<file path="src/rtl/instruction_queue_decoder.sv">
// Instruction decoder with a DEPTH-entry FIFO between the processor bus and the video control unit.
// Strobed words are validated and split into opcode/register/data, then popped via valid/ready.
module instruction_queue_decoder #(
    parameter int DATA_W      = 32,
    parameter int OPCODE_W    = 2,
    parameter int REG_W       = 5,
    parameter int NUM_OPCODES = 3,
    parameter int DEPTH       = 4
) (
    input  logic                    clk,
    input  logic                    reset,
    input  logic [31:0]             dataA,
    input  logic [DATA_W-1:0]       dataB,
    input  logic                    wr_en,
    output logic                    full,
    output logic [$clog2(DEPTH):0]  count,
    output logic                    valid,
    input  logic                    ready,
    output logic [OPCODE_W-1:0]     opcode,
    output logic [REG_W-1:0]        register,
    output logic [DATA_W-1:0]       data,
    output logic                    illegal,
    output logic                    overflow,
    output logic [7:0]              err_count
);

    localparam int AW = $clog2(DEPTH);
    localparam int CW = AW + 1;
    localparam logic [OPCODE_W:0] LP_NUM_OPS = NUM_OPCODES[OPCODE_W:0];

    typedef struct packed {
        logic [OPCODE_W-1:0] op;
        logic [REG_W-1:0]    rg;
        logic [DATA_W-1:0]   dat;
    } entry_t;

    entry_t              r_mem [DEPTH];
    logic [AW-1:0]       r_wr_ptr;
    logic [AW-1:0]       r_rd_ptr;
    logic [CW-1:0]       r_count;
    logic                r_illegal;
    logic                r_overflow;
    logic [7:0]          r_err_count;

    logic [OPCODE_W-1:0] w_op;
    logic                w_legal;
    logic                w_full;
    logic                w_valid;
    logic                w_push;
    logic                w_pop;
    logic                w_drop;
    entry_t              w_head;
    logic                w_unused;

    assign w_op     = dataA[OPCODE_W-1:0];
    assign w_legal  = {1'b0, w_op} < LP_NUM_OPS;
    assign w_full   = (r_count == CW'(DEPTH));
    assign w_valid  = (r_count != '0);
    // A full FIFO rejects the strobe even if a pop frees a slot on the same edge.
    assign w_push   = wr_en & ~w_full & w_legal;
    assign w_pop    = w_valid & ready;
    assign w_drop   = wr_en & (w_full | ~w_legal);
    assign w_unused = ^dataA;

    always_ff @(posedge clk) begin
        if (reset) begin
            r_wr_ptr    <= '0;
            r_rd_ptr    <= '0;
            r_count     <= '0;
            r_illegal   <= 1'b0;
            r_overflow  <= 1'b0;
            r_err_count <= '0;
        end else begin
            r_overflow <= wr_en & w_full;
            r_illegal  <= wr_en & ~w_full & ~w_legal;
            if (w_push) begin
                r_wr_ptr <= r_wr_ptr + AW'(1);
            end
            if (w_pop) begin
                r_rd_ptr <= r_rd_ptr + AW'(1);
            end
            case ({w_push, w_pop})
                2'b10:   r_count <= r_count + CW'(1);
                2'b01:   r_count <= r_count - CW'(1);
                default: r_count <= r_count;
            endcase
            if (w_drop && (r_err_count != 8'hFF)) begin
                r_err_count <= r_err_count + 8'd1;
            end
        end
    end

    // Storage needs no reset: the outputs are masked whenever the FIFO is empty.
    always_ff @(posedge clk) begin
        if (w_push && !reset) begin
            r_mem[r_wr_ptr] <= '{op: w_op, rg: dataA[4+REG_W-1:4], dat: dataB};
        end
    end

    assign w_head    = r_mem[r_rd_ptr];
    assign valid     = w_valid;
    assign full      = w_full;
    assign count     = r_count;
    assign opcode    = w_valid ? w_head.op  : '0;
    assign register  = w_valid ? w_head.rg  : '0;
    assign data      = w_valid ? w_head.dat : '0;
    assign illegal   = r_illegal;
    assign overflow  = r_overflow;
    assign err_count = r_err_count;

endmodule

</file>
<file path="config.mk">
export PLATFORM = ihp-sg13g2
export DESIGN_NAME = instruction_queue_decoder
export DESIGN_NICKNAME = d
export VERILOG_FILES = /design/src/rtl/instruction_queue_decoder.sv
export SDC_FILE = /design/constraint.sdc
export NUM_CORES = 1
export LEC_CHECK = 0
export ABC_AREA = 1
export ABC_CLOCK_PERIOD_IN_PS = 1000
export BUFFER_PORTS_ARGS = -buffer_cell sg13g2_buf_2
export CAP_MARGIN = 10
export CORE_MARGIN = 20
export CORE_UTILIZATION = 30
export CTS_CLUSTER_DIAMETER = 100
export DETAILED_ROUTE_END_ITERATION = 10
export PLACE_DENSITY = 0.52
export SLEW_MARGIN = 0
export SYNTH_ARGS = -nofsm -noshare
export SYNTH_HDL_FRONTEND = slang
export SYNTH_SLANG_ARGS = --single-unit
</file>
<file path="constraint.sdc">
create_clock -name clk -period 1 [get_ports clk]
set_input_delay 0.05 -clock clk [delete_from_list [all_inputs] [get_ports clk]]
set_output_delay 0.05 -clock clk [all_outputs]
set_load 0.02 [all_outputs]
</file>
; Yosys cells after proc, flatten, opt, wreduce, memory -nomap -nowiden
; Memories as Yosys holds them, arrays and structs flattened. A register that Yosys moved wholly into a read port is not among the register bits.
; Index checks and enable logic that the tools add are counted.
[word_totals]
output_inout_bits = 54
word_cells = 39
memories = 1
ff_bits = 17
input_bits = 68
romBits = 0
latchBits = 0
mem_bits_rw = 156
[op_classes]
n_bitwise = 9
n_mux = 8
multipliers = 0
n_lt_le_gt_ge = 1
div_mod_pow = 0
n_reduce_logical = 5
shifts = 0
eq_ne = 4
n_addsub = 5
[mem_list]
columns = name, words, width, read_ports, rd_clocked_by_memory_dff, wr, line_no
row1 = r_mem, 4, 39, 1, 1, 1, 37  ; entry_t r_mem [DEPTH];
[op_table]
columns = op, count
row1 = $mux 32, 1
row2 = $add 8x1->8 const B, 1
row3 = $ne 8x8->1 const B, 1
row4 = $and 1x1->1, 6
row5 = $mux 2, 3
row6 = $pmux 3 s2, 1
row7 = $mux 5, 1
row8 = $add 2x1->2 const B, 2
row9 = $add 3x1->3 const B, 1
row10 = $eq 3x3->1 const B, 1
row11 = $reduce_bool 3->1, 1
row12 = $sub 3x1->3 const B, 1
row13 = $eq 2x1->1 const B, 1
row14 = $eq 2x2->1 const B, 1
row15 = $logic_and 1x1->1, 2
row16 = $lt 2x2->1 const B, 1
row17 = $mux 1, 2
row18 = $not 1->1, 2
row19 = $reduce_bool 2->1, 1
row20 = $logic_not 1->1, 1
row21 = $or 1x1->1, 1

; Depth between registers and ports, before layout
; Gate-level depths: netlist of the first run.
[depth]
depth_word = 7
ltp_mapped = 10
mapped_depth_nobuf = 9

; Worst setup path after synthesis of the first run
; OpenSTA, ideal clock, no wires.
[synth_path]
kind = reg-to-reg
startpoint = register r_count[2], in the netlist count[2]
endpoint = register r_err_count[1], in the netlist err_count[1]
synth_period_minus_slack_ns = 1.196
path_stages_with_launch = 9
path_buffers = 1
path_slack_ns = -0.196
t_arrival_ns = 1.070
setup_time_ns = 0.126
cell_sequence = dfrbpq_1 -> inv_1 -> nor3_1 -> nor2b_1 -> nor2_1 -> buf_2 -> nand2b_2 -> nand3_1 -> a21oi_1
[synth_between]
elab_chain_cells = 4
[synth_rtl]
columns = item, line_no
row1 = from (decl), 40  ; logic [CW-1:0] r_count;
row2 = from (signal assigned), 83  ; 2'b10: r_count <= r_count + CW'(1);
row3 = from (signal assigned), 84  ; 2'b01: r_count <= r_count - CW'(1);
row4 = from (signal assigned), 85  ; default: r_count <= r_count;
row5 = $eq 3x3->1, 57  ; assign w_full = (r_count == CW'(DEPTH));
row6 = net full, 15  ; output logic full,
row7 = $or 1x1->1, 62  ; assign w_drop = wr_en & (w_full | ~w_legal);
row8 = $and 1x1->1, 62
row9 = $logic_and 1x1->1, 87  ; if (w_drop && (r_err_count != 8'hFF)) begin
row10 = to (signal assigned), 88  ; r_err_count <= r_err_count + 8'd1;
row11 = to (decl), 43  ; logic [7:0] r_err_count;
; The timed path passes the listed nets, and every way through them passes these cells.
; A chain may end at the register's enable or synchronous reset.

; Worst setup path after layout of the first run
[layout_path]
startpoint = register r_count[2], in the netlist count[2]
endpoint = memory r_mem[3][37] (netlist name)
[layout_between]
elab_chain_cells = 7
[layout_rtl]
columns = item, line_no
row1 = $eq 3x3->1, 57
row2 = $not 1->1, 60  ; assign w_push = wr_en & ~w_full & w_legal;
row3 = $and 1x1->1 (2 in series), 60
row4 = $logic_and 1x1->1, 95  ; if (w_push && !reset) begin
row5 = $mux 1, 95
row6 = $mux 1 (not written as such), 96  ; r_mem[r_wr_ptr] <= '{op: w_op, rg: dataA[4+REG_W-1:4], dat: dataB};
row7 = to (decl), 37
; Every way passes these cells.

==> results.txt, run 1 <==
The flow ran to the end, but the final reports show violations. The final reports fail on fanout limit, setup timing. The count of nets left with antenna violations once routing finished came out at 0.

The end-of-flow core utilization is between 40% and 50%. After the last flow step, the layout net total stands at between 1,500 and 2,000. The initial antenna violation count came out at 0. The number of flip-flops and latches in the synthesized netlist came out at ~180. For the pin with the worst max-slew slack, the measured transition is 0.1989 ns. For this run, the number of Yosys warnings is 1.

Based on the critical path, the design can be clocked at up to ~750 MHz. Once detailed placement completed, the half-perimeter wirelength came to ~23 mm. Counting I/O delays and the setup requirement, the final critical path takes 1.336 ns. The number of vias in the routed layout came out at ~7,300.

Summed over all layers, the routed wires come to 32.06 mm. The leakage component of the power is 1782 nW. Using the TritonRoute via totals, the vias-per-cell ratio works out to around 5.0. The sink count of the clock tree is between 150 and 200. The cell depth of the worst flop-to-flop path came out at 12. The number of placement rows came out at 58. The total core area is ~50,000 um^2.

The part of the Yosys area used for sequential elements came out at between 50% and 60%. The tree is rooted in a buf_8. The number of max-fanout violations in the final report came out at 1. The post-route DRC violation count is 0. The die covers slightly above 70,000 um^2. The gate count after technology mapping is approximately 970. The worst-case hold slack came out at 0.09192 ns.

The critical path is of the flop to flop type. The relative slew slack is 92.07%. Pin placement for this block handled ~120 I/O pins. The worst setup path is captured at a flop. The fraction of the cycle the final worst path needs came out at 133.6%.

The netlist area before placement is 15,260 um^2. The area added between synthesis and finish is 59.19%. The flop-to-flop setup slack is -0.34 ns. The unique cell type count in the Yosys netlist came out at 23.

The vertical die dimension is 265.6 um. The worst setup path is launched from a flop. At the worst endpoint, the required time is roughly 1.2 ns. The later-pin clock latency in the skew report came out at 0.37 ns. The routability-driven placement congestion ratio came out at approximately 0.50.

The flow inserted 0 tap cells. The final hold violation count was 0. The number of global-route vias before repair is ~7,700. The worst clock skew on the final layout is 0.003880 ns. The signal arrival time at the worst endpoint came out at roughly 1.6 ns. dfrbpq_1 takes more of the synthesized area than any other cell.

The total setup violations reported at the end of the flow is about 200. The detailed-routing iteration count for the pre-antenna-repair pass came out at 7. The routed length per placed instance is ~22 um.

TritonCTS built the clock tree. The type of the worst min-delay path is input port to flop. Across every metal layer, demand over resource in global routing totals slightly below 6%. The detailed router finished its first iteration with between 200 and 300 violations. Setup repair after global routing could not meet its margin everywhere. The areal power density over the cells is 1281 nW/um^2. From left edge to right edge, the die measures 265.6 um.

The maximum fanout count along the critical path came out at 8. Entering global routing, the biggest net connects 17 pins. The H-tree was split into 5 levels.

The max-slew violation total from the final report was 0. The post-route worst setup slack is -0.3362 ns. The count of input and output buffers came out at 96. The first global-routing pass estimated slightly below 50 mm of wire. In the layout the commonest cells are 196 x o21ai_1, 175 x tiehi, 168 x dfrbpq_1. The antenna cell count came out at 0. The fraction of post-synthesis cell area in the top cell type by area is 56.17%. In the post-synthesis netlist, the biggest area contributors are dfrbpq_1 56%, o21ai_1 12%, nand2_1 8.3%. The count of max-cap constraint violations came out at 0. Cells with a size suffix above 1 make up 27.79% of the layout. Dividing the synthesized area by the synthesized cell count gives between 15 and 20 um^2. The worst-case clock buffer depth is 3.

The starting utilization of the core area is 30.92%. The library cell used most frequently in the layout, excluding fill and tap cells, is o21ai_1. Clock-pin slew was measured on the worst setup and hold paths at around 0.03 ns. The worst-case IR drop observed on VDD is approximately 21 mV. In this run, CTS created clock tree buffers numbering between 40 and 50. The remaining global-route overflow is 0. The worst hold path cell count is 8.
## report_power, final
part	switching, mW	total (mW)	internal (mW)
Combinational	4.53	10.6	6.05
Clock	2.34	7.13	4.79
Sequential	0.761	13.4	12.6
## critical path: stages, from the launching register on
cell and delay (ns):
dfrbpq_2 0.19, buf_1 0.07, nand2_2 0.04, nand3_1 0.08
buf_2 0.11, buf_2 0.08, nor3_2 0.14, nand2_2 0.10
buf_8 0.10, buf_16 0.09, buf_8 0.08, buf_16 0.07
o21ai_1 0.06
## state kept, by name (all words and copies together), names as in the netlist, named ones only
signal and flops:
overflow 1, count 3, err_count 8, r_rd_ptr 2, r_mem 156, r_wr_ptr 2
illegal 1
## synth_stat cells
| master | count |
|---|---|
| o21ai_1 | 196 |
| dfrbpq_1 | 175 |
| nand2_1 | 174 |
| inv_1 | 93 |
| a21oi_1 | 88 |
| nand2b_1 | 78 |
| nand3_1 | 57 |
| buf_2 | 29 |
| buf_1 | 27 |
| nor2_1 | 12 |
| buf_4 | 8 |
| nor3_1 | 8 |
| buf_8 | 6 |
| nor2b_1 | 4 |
| xnor2_1 | 4 |
| nand2_2 | 2 |
| nor2_2 | 2 |
| nor3_2 | 2 |
| xor2_1 | 2 |
| nand2b_2 | 1 |
| nand4_1 | 1 |
| nor4_1 | 1 |
| tiehi | 1 |
## path summary, 6_finish.rpt
path           startpoint            to
max              count[2]  r_mem[3][37]
min                 ready      count[2]
max reg2reg      count[2]  r_mem[3][37]
min reg2reg  r_mem[1][31]  r_mem[1][31]
## layout make-up
| cell class | count | area [um^2] |
|---|---|---|
| Timing Repair Buffer | 322 | 6369 |
| Multi-Input combinational cell | 632 | 5931 |
| Fill cell | 2861 | 25060 |
| Tie cell | 175 | 1270 |
| Sequential cell | 175 | 8586 |
| Clock buffer | 49 | 1504 |
| Inverter | 93 | 555.2 |
| Clock inverter | 15 | 81.65 |
## metrics by stage
step           setup slack (ns)  total power [mW]  cells  setup TNS [ns]  cell area, um^2
3_3_place_gp            -0.1458             20.11   1322          -12.94            18580
6_report                -0.3362             31.12   1461          -50.59            24300
3_5_place_dp            -0.3050             20.20   1323          -18.65            18590
5_1_grt                 -0.4234             32.63   1461          -69.06            24300
4_1_cts                 -0.2920             29.97   1448          -40.72            23330
2_1_floorplan          -0.08006             17.18   1145          -8.286            16760
## metal layers
layer	vias to the layer above	global-route usage, %	routed length, um
Metal1	4123	-	-
Metal2	3149	14.04	17490
Metal4	0	0	217
Metal3	50	10.18	14360
Metal5	-	0	0
## cell families (layout without fill, tap and decap cells)
kind of cell              after synthesis  in the layout  share of synthesized area [%]
AOI/OAI and AO/OA                     284            284                          16.88
xor gates and xnor gates                6              6                         0.5706
buffers and inverters                 163            479                          8.012
DFF                                   175            175                          56.17
other                                   1            175                        0.04755
and+or+nand+nor                       342            342                          18.32
## timing repair
action,4_1_cts,5_1_grt
cloned,0,0
pin swaps,45,33
hold endpoints to repair,157,0
setup buffers,25,22
gates resized for setup,260,98
hold buffers,41,0
setup endpoints to repair,212,214
No activity file was read; power rests on OpenSTA's default activity.
==> inputs of run 2 (changes only) <==
--- a/config.mk
+++ b/config.mk
@@ -9,11 +9,13 @@
 export ABC_CLOCK_PERIOD_IN_PS = 1000
 export BUFFER_PORTS_ARGS = -buffer_cell sg13g2_buf_2
 export CAP_MARGIN = 10
+export CELL_PAD_IN_SITES_DETAIL_PLACEMENT = 0
+export CELL_PAD_IN_SITES_GLOBAL_PLACEMENT = 1
 export CORE_MARGIN = 20
 export CORE_UTILIZATION = 30
 export CTS_CLUSTER_DIAMETER = 100
 export DETAILED_ROUTE_END_ITERATION = 10
-export PLACE_DENSITY = 0.52
+export PLACE_DENSITY_LB_ADDON = 0.1
 export SLEW_MARGIN = 0
 export SYNTH_ARGS = -nofsm -noshare
 export SYNTH_HDL_FRONTEND = slang
==> results.txt, run 2 (synthesis results as in run 1) <==
The CTS tree was built (unchanged). The area enclosed by the die boundary came out at 70,520 um^2 (unchanged). The pin count of the biggest net entering global routing is 17 (unchanged).

The areal power density over the cells was 1268 nW/um^2 (was 1281 nW/um^2). The later-pin clock latency in the skew report is 0.37 ns (about the same). The overall routed net length is 33.35 mm (was 32.06 mm). The final net count came out at 1,531 (was 1,516).

The summed negative setup slack over all endpoints came out at -36.43 ns (was -50.59 ns). The post-route worst setup slack came to -0.2575 ns (was -0.3362 ns). The most common cell after layout, fill and taps aside is o21ai_1 (unchanged). The worst clock skew on the final layout is 0.005869 ns (was 0.003880 ns).

The sink count of the clock tree is 175 (unchanged). The signal arrival time at the worst endpoint is 1.21 ns (was 1.58 ns). The max-slew violation total from the final report came out at 0 (unchanged). The remaining global-route overflow was 0 (unchanged). The number of placement rows was 58 (unchanged). The power spent charging and discharging nets came out at 7.660 mW (was 7.629 mW). Outcome: finished with violations (unchanged). The layout cell share with drive strength beyond 1 came out at 27.37% (was 27.79%). The starting utilization of the core area came out at 30.92% (unchanged). The initial antenna violation count is 0 (unchanged). The overall power consumption is 31.14 mW (was 31.12 mW). The most numerous cell type found on the critical path is buf_2. The sequential cell fraction of total power is 43.0% (was 43.1%). The number of H-tree branching levels came out at 5 (unchanged). The pin slew with the least headroom to its limit came out at 0.1913 ns (was 0.1989 ns). The detailed-routing iteration count for the pre-antenna-repair pass came out at 4 (was 7). The maximum fanout count along the critical path is 5 (was 8). Critical Path, Cell by Cell: inv_4 > buf_16 > buf_2 > nand2b_1 > nand3_1 > a21oi_1 > buf_2 (was buf_1 > nand2_2 > nand3_1 > buf_2 > buf_2 > nor3_2 > nand2_2 > buf_8 > buf_16 > buf_8 > buf_16 > o21ai_1). The aggregate global-route resource usage came to 6.229% (was 5.964%). The number of global-route vias before repair is 7,833 (was 7,730). Top library cells by usage in the layout, fill and taps aside: 196 x o21ai_1, 175 x tiehi, 168 x dfrbpq_1 (unchanged).

The width of the die is 265.6 um (unchanged). The delay contributed by the slowest stage of the critical path is 0.21 ns (was 0.19 ns). The worst-case clock buffer depth came out at 3 (unchanged). The post-detailed-route via-to-cell ratio came to 5.011 (was 5.012). The routability-driven placement congestion ratio came out at 0.5038 (was 0.5005). Setup repair after global routing missed its margin: true (unchanged). The register ranked first by flip-flop count is r_mem (unchanged). The critical path's slowest cell is dfrbpq_2 (unchanged).

The worst ir drop on vdd is 39.89 mV (was 20.96 mV). The net switching share of the total power came out at 24.60% (was 24.51%). The total setup violations reported at the end of the flow was 210 (was 204). The cell-internal power was 23.47 mW (was 23.49 mW).

The CTS buffer count came to 49 (unchanged). The launching element type of the critical path was a flop (unchanged). The number of vias in the routed layout is 7,396 (was 7,322). The classification of the worst setup path is flop to primary output (was flop to flop). The relative slew slack was 92.37% (was 92.07%). The root buffer cell is buf_8 (unchanged). The number of max-fanout violations in the final report is 1 (unchanged). The number of top-level pins is 122 (unchanged). The count of input and output buffers is 96 (unchanged).

The vertical die dimension came out at 265.6 um (unchanged). The part of the total power dissipated in the clock network is 23.1% (was 22.9%). Violated checks: fanout limit, setup timing (unchanged). The proportion of power drawn by combinational gates came out at 33.9% (was 34.0%). The critical path capture point type is a primary output (was flop). The first-pass GRT wire length came out at 50.99 mm (was 49.33 mm). The count of max-cap constraint violations came out at 0 (unchanged). The well-tap cell count came to 0 (unchanged). The clock-pin slew on the worst setup and hold paths came out at 0.03 ns (about the same). The routed length per placed instance came to 22.59 um (was 21.95 um).

The final hold violation count came out at 0 (unchanged). The total core area came to 49,360 um^2 (unchanged). The HPWL reported at the end of detailed placement came out at 23.68 mm (was 22.67 mm). The type of the worst min-delay path is input port to flop (unchanged). The critical path data required time is 0.95 ns (was 1.24 ns). The leakage component of the power came out at 1758 nW (was 1782 nW). The violation count after the first detailed-routing iteration came out at 251 (was 254).

The count of antenna-violating nets left after detailed routing is 0 (unchanged). The area added between synthesis and finish was 60.89% (was 59.19%). The fraction of the cycle the final worst path needs came out at 125.7% (was 133.6%).

The antenna cell count is 0 (unchanged). The peak clock frequency supported by timing came out at 795.2 MHz (was 748.4 MHz). The number of flip-flops under the largest register name is 156 (unchanged).

The final critical path time including I/O delays and setup came to 1.257 ns (was 1.336 ns). The post-route DRC violation count is 0 (unchanged).
run 2: path summary, 6_finish.rpt:
check	cells past startpoint	from	to	slack, ns
hold / removal	7	ready	count[2]	0.07
hold reg to reg	2	r_mem[0][26]	r_mem[0][26]	0.28
setup reg to reg	10	count[0]	r_mem[3][15]	-0.22
setup / recovery	7	flop	data[23]	-0.26
run 2: power groups by stage:
stage                     Clock [mW]  Sequential [mW]  Combinational (mW)
final                           7.18             13.4                10.6
after global routing            7.67             13.6                11.5
after global placement             0             13.4                6.78
after CTS                       7.33             13.4                8.79
after floorplan                    0             13.2                3.93
after detailed placement           0             13.4                6.83
run 2: metal layers:
| layer | vias to the layer above | wire length [um] | global-route usage, % |
|---|---|---|---|
| Metal1 | 4135 | - | - |
| Metal2 | 3234 | 17850 | 14.55 |
| Metal3 | 27 | 15380 | 10.72 |
| Metal4 | 0 | 113 | 0 |
| Metal5 | - | 0 | 0 |
run 2: cell type report:
cell class | instances | area, um^2
fill | 2881 | 24800
sequential | 175 | 8586
multi-input combinational | 632 | 5931
inverter | 93 | 540.7
tie | 175 | 1270
clock inverter | 15 | 81.65
clock buffer | 49 | 1504
timing repair buffer | 337 | 6643
run 2: worst max-delay path: cells and delay by family (launching register included):
kind,cells,cell delay (ns)
AOI/OAI and AO/OA,1,0.11
buffers and inverters,4,0.34
DFF,1,0.21
and+or+nand+nor,2,0.19
run 2: timing repair:
action	in CTS	in global routing
hold buffers	42	0
setup buffers	29	36
resized for setup	237	106
endpoints found under the setup margin	211	214
hold endpoints to repair	159	0
pin swaps	48	41
run 2: per-stage QoR:
stage | hold WS (ns) | cell area, um^2 | cells | worst slack (ns) | utilization (%)
3_3_place_gp | 0.2482 | 18600 | 1317 | -0.2897 | 37.69
5_1_grt | 0.08674 | 24560 | 1476 | -0.3816 | 49.75
4_1_cts | 0.03761 | 23450 | 1453 | -0.2787 | 47.51
2_1_floorplan | 0.1617 | 16760 | 1145 | -0.08006 | -
3_5_place_dp | 0.2430 | 18610 | 1318 | -0.4413 | 37.71
6_report | 0.07088 | 24560 | 1476 | -0.2575 | 49.75
==> inputs of run 3 (changes only) <==
--- a/config.mk
+++ b/config.mk
@@ -15,8 +15,9 @@
 export CORE_UTILIZATION = 30
 export CTS_CLUSTER_DIAMETER = 100
 export DETAILED_ROUTE_END_ITERATION = 10
+export GPL_TIMING_DRIVEN = 0
 export PLACE_DENSITY_LB_ADDON = 0.1
-export SLEW_MARGIN = 0
+export SLEW_MARGIN = 10
 export SYNTH_ARGS = -nofsm -noshare
 export SYNTH_HDL_FRONTEND = slang
 export SYNTH_SLANG_ARGS = --single-unit
==> results.txt, run 3 (synthesis results as in run 1) <==
The worst-case hold slack is 0.05149 ns (was 0.07088 ns). The post-detailed-route via-to-cell ratio is 5.155 (was 5.011). The antenna cell count came to 0 (unchanged). The final hold violation count came out at 0 (unchanged). The post-route worst setup slack came out at -0.3996 ns (was -0.2575 ns). Violated checks: fanout limit, setup timing (unchanged). The layout cell share with drive strength beyond 1 came to 30.29% (was 27.37%).

The Metal3 wire length came out at 18.59 mm (was 15.38 mm). The number of global-route vias before repair is 8,118 (was 7,833). The classification of the worst setup path was flop to primary output (unchanged). The leakage component of the power came to 1745 nW (was 1758 nW). The number of flip-flops under the largest register name is 156 (unchanged). Setup repair after global routing missed its margin: true (unchanged).

The worst ir drop on vdd is 38.49 mV (was 39.89 mV). The worst-case clock buffer depth came out at 3 (unchanged). The area added between synthesis and finish came out at 64.90% (was 60.89%). The root buffer cell is buf_8 (unchanged). The number of max-fanout violations in the final report is 1 (unchanged). The width of the die is 265.6 um (unchanged).

The register ranked first by flip-flop count is r_mem (unchanged). The overall routed net length was 41.32 mm (was 33.35 mm). The remaining global-route overflow is 0 (unchanged). The HPWL reported at the end of detailed placement was 28.82 mm (was 23.68 mm). The number of placement rows is 58 (unchanged). The number of top-level pins came out at 122 (unchanged). The aggregate global-route resource usage is 7.545% (was 6.229%). Critical Path, Cell by Cell: inv_4 > buf_16 > buf_16 > buf_2 > buf_8 > o21ai_1 > a21oi_2 > buf_8 (was inv_4 > buf_16 > buf_2 > nand2b_1 > nand3_1 > a21oi_1 > buf_2).

The vertical die dimension is 265.6 um (unchanged). The Metal4 routed wirelength is 531 um (was 113 um). The delay contributed by the slowest stage of the critical path is 0.23 ns (was 0.21 ns). The routability-driven placement congestion ratio was 0.5013 (was 0.5038).

Top library cells by usage in the layout, fill and taps aside: 196 x o21ai_1, 175 x tiehi, 169 x dfrbpq_1 (was 196 x o21ai_1, 175 x tiehi, 168 x dfrbpq_1). The post-route DRC violation count is 0 (unchanged). The worst clock skew on the final layout came out at 0.009603 ns (was 0.005869 ns). The overall power consumption is 29.85 mW (was 31.14 mW). The CTS tree was built (unchanged). The final net count came out at 1,534 (was 1,531). The starting utilization of the core area is 30.92% (unchanged). The total setup violations reported at the end of the flow came out at 203 (was 210).

The length of routed wiring on Metal2 is 22.20 mm (was 17.85 mm). The critical path's slowest cell is dfrbpq_2 (unchanged). The setup slack after placement is -0.8158 ns (was -0.4413 ns). The most common cell after layout, fill and taps aside is o21ai_1 (unchanged). The first-pass GRT wire length is 59.29 mm (was 50.99 mm).

The max-slew violation total from the final report is 0 (unchanged). The sum of buffers and inverters on the critical path is 6 (was 4). The count of input and output buffers came out at 95 (was 96). The pin count of the biggest net entering global routing is 17 (unchanged).

The critical path data required time came out at 0.95 ns (about the same). The maximum fanout count along the critical path is 8 (was 5). The peak clock frequency supported by timing is 714.5 MHz (was 795.2 MHz).

The critical path capture point type was a primary output (unchanged). The number of cells in the finished layout apart from fillers is 1,479 (was 1,476). Outcome: finished with violations (unchanged).

The count of antenna-violating nets left after detailed routing is 0 (unchanged). The count of max-cap constraint violations came out at 0 (unchanged). The CTS buffer count is 49 (unchanged). The pin slew with the least headroom to its limit is 0.1789 ns (was 0.1913 ns).

The clock-pin slew on the worst setup and hold paths came out at 0.03 ns (about the same). The areal power density over the cells came out at 1186 nW/um^2 (was 1268 nW/um^2). The type of the worst min-delay path was input port to flop (unchanged). The number of H-tree branching levels is 5 (unchanged). The well-tap cell count came out at 0 (unchanged). The routed length per placed instance is 27.94 um (was 22.59 um).

The launching element type of the critical path was a flop (unchanged). The area enclosed by the die boundary came out at 70,520 um^2 (unchanged). The relative slew slack is 92.87% (was 92.37%). The kind of cell adding the most delay to the critical path is buffers and inverters (unchanged). The post-placement cell count was 1,303 (was 1,318). The final critical path time including I/O delays and setup came out at 1.400 ns (was 1.257 ns). The detailed-routing iteration count for the pre-antenna-repair pass came out at 4 (unchanged).

The violation count after the first detailed-routing iteration is 276 (was 251). The total core area is 49,360 um^2 (unchanged). The fraction of the cycle the final worst path needs is 140.0% (was 125.7%).

The number of vias in the routed layout was 7,624 (was 7,396). The signal arrival time at the worst endpoint came to 1.35 ns (was 1.21 ns). The initial antenna violation count came out at 0 (unchanged).

The later-pin clock latency in the skew report is 0.38 ns (was 0.37 ns). The sink count of the clock tree came to 175 (unchanged).
==> run 3: cell types whose count changed in the layout (fill, tap and decap cells not counted), sizes merged <==
cell | previous run | this run
buf | 344 | 346
dlygate4sd3 | 42 | 43
==> run 3: metrics by stage <==
stage	TNS (ns)	area [um^2]	util, %
CTS	-60.28	23710	48.04
floorplan	-8.286	16760	-
global placement	-46.68	17620	35.71
finish	-62.76	25170	50.99
detailed placement	-97.81	18080	36.63
global route	-83.30	25170	50.99
==> run 3: final timing paths <==
| check | depth (start not counted) | start | slack (ns) | endpoint |
|---|---|---|---|---|
| setup / recovery | 8 | flop | -0.40 | data[20] |
| hold / removal | 3 | reset | 0.05 | err_count[7] |
| setup reg to reg | 13 | count[1] | -0.39 | r_mem[3][19] |
| hold reg to reg | 2 | r_mem[1][26] | 0.28 | r_mem[1][26] |
==> run 3: layer usage <==
metal	track usage [%]	up-vias	part of all wire [%]
Metal5	0	-	0
Metal4	0.04921	0	1.3
Metal3	12.87	57	45
Metal2	17.72	3419	54
Metal1	-	4148	-
==> run 3: worst reg2reg max path, delay by kind of cell, from the launching register on <==
kind,cells,stage delay [ns]
compound gates,1,0.10
buf+inv,7,0.60
simple gates,5,0.33
flops,1,0.20
==> run 3: timing repair <==
item | in CTS | in global routing
pin swaps | 61 | 38
setup buffers | 55 | 43
gates resized for setup | 365 | 187
endpoints found under the hold margin | 163 | 0
setup endpoints to repair | 205 | 213
hold buffers | 43 | 0
==> run 3: area by class of cell <==
type | count | area [um^2]
clock inverters | 15 | 81.65
plain buffers | 57 | 1355
fillers | 2802 | 24190
multi-input cells | 632 | 5920
inverters | 93 | 533.4
repair buffers | 283 | 5919
clock buffers | 49 | 1504
flip-flops and latches | 175 | 8584
tie cells | 175 | 1270
==> run 3: report_power, final <==
group	internal, mW	total (mW)	switching (mW)
registers	12.6	13.5	0.807
logic	4.76	9.17	4.40
clock network	4.79	7.23	2.43
total	22.2	29.8	7.64
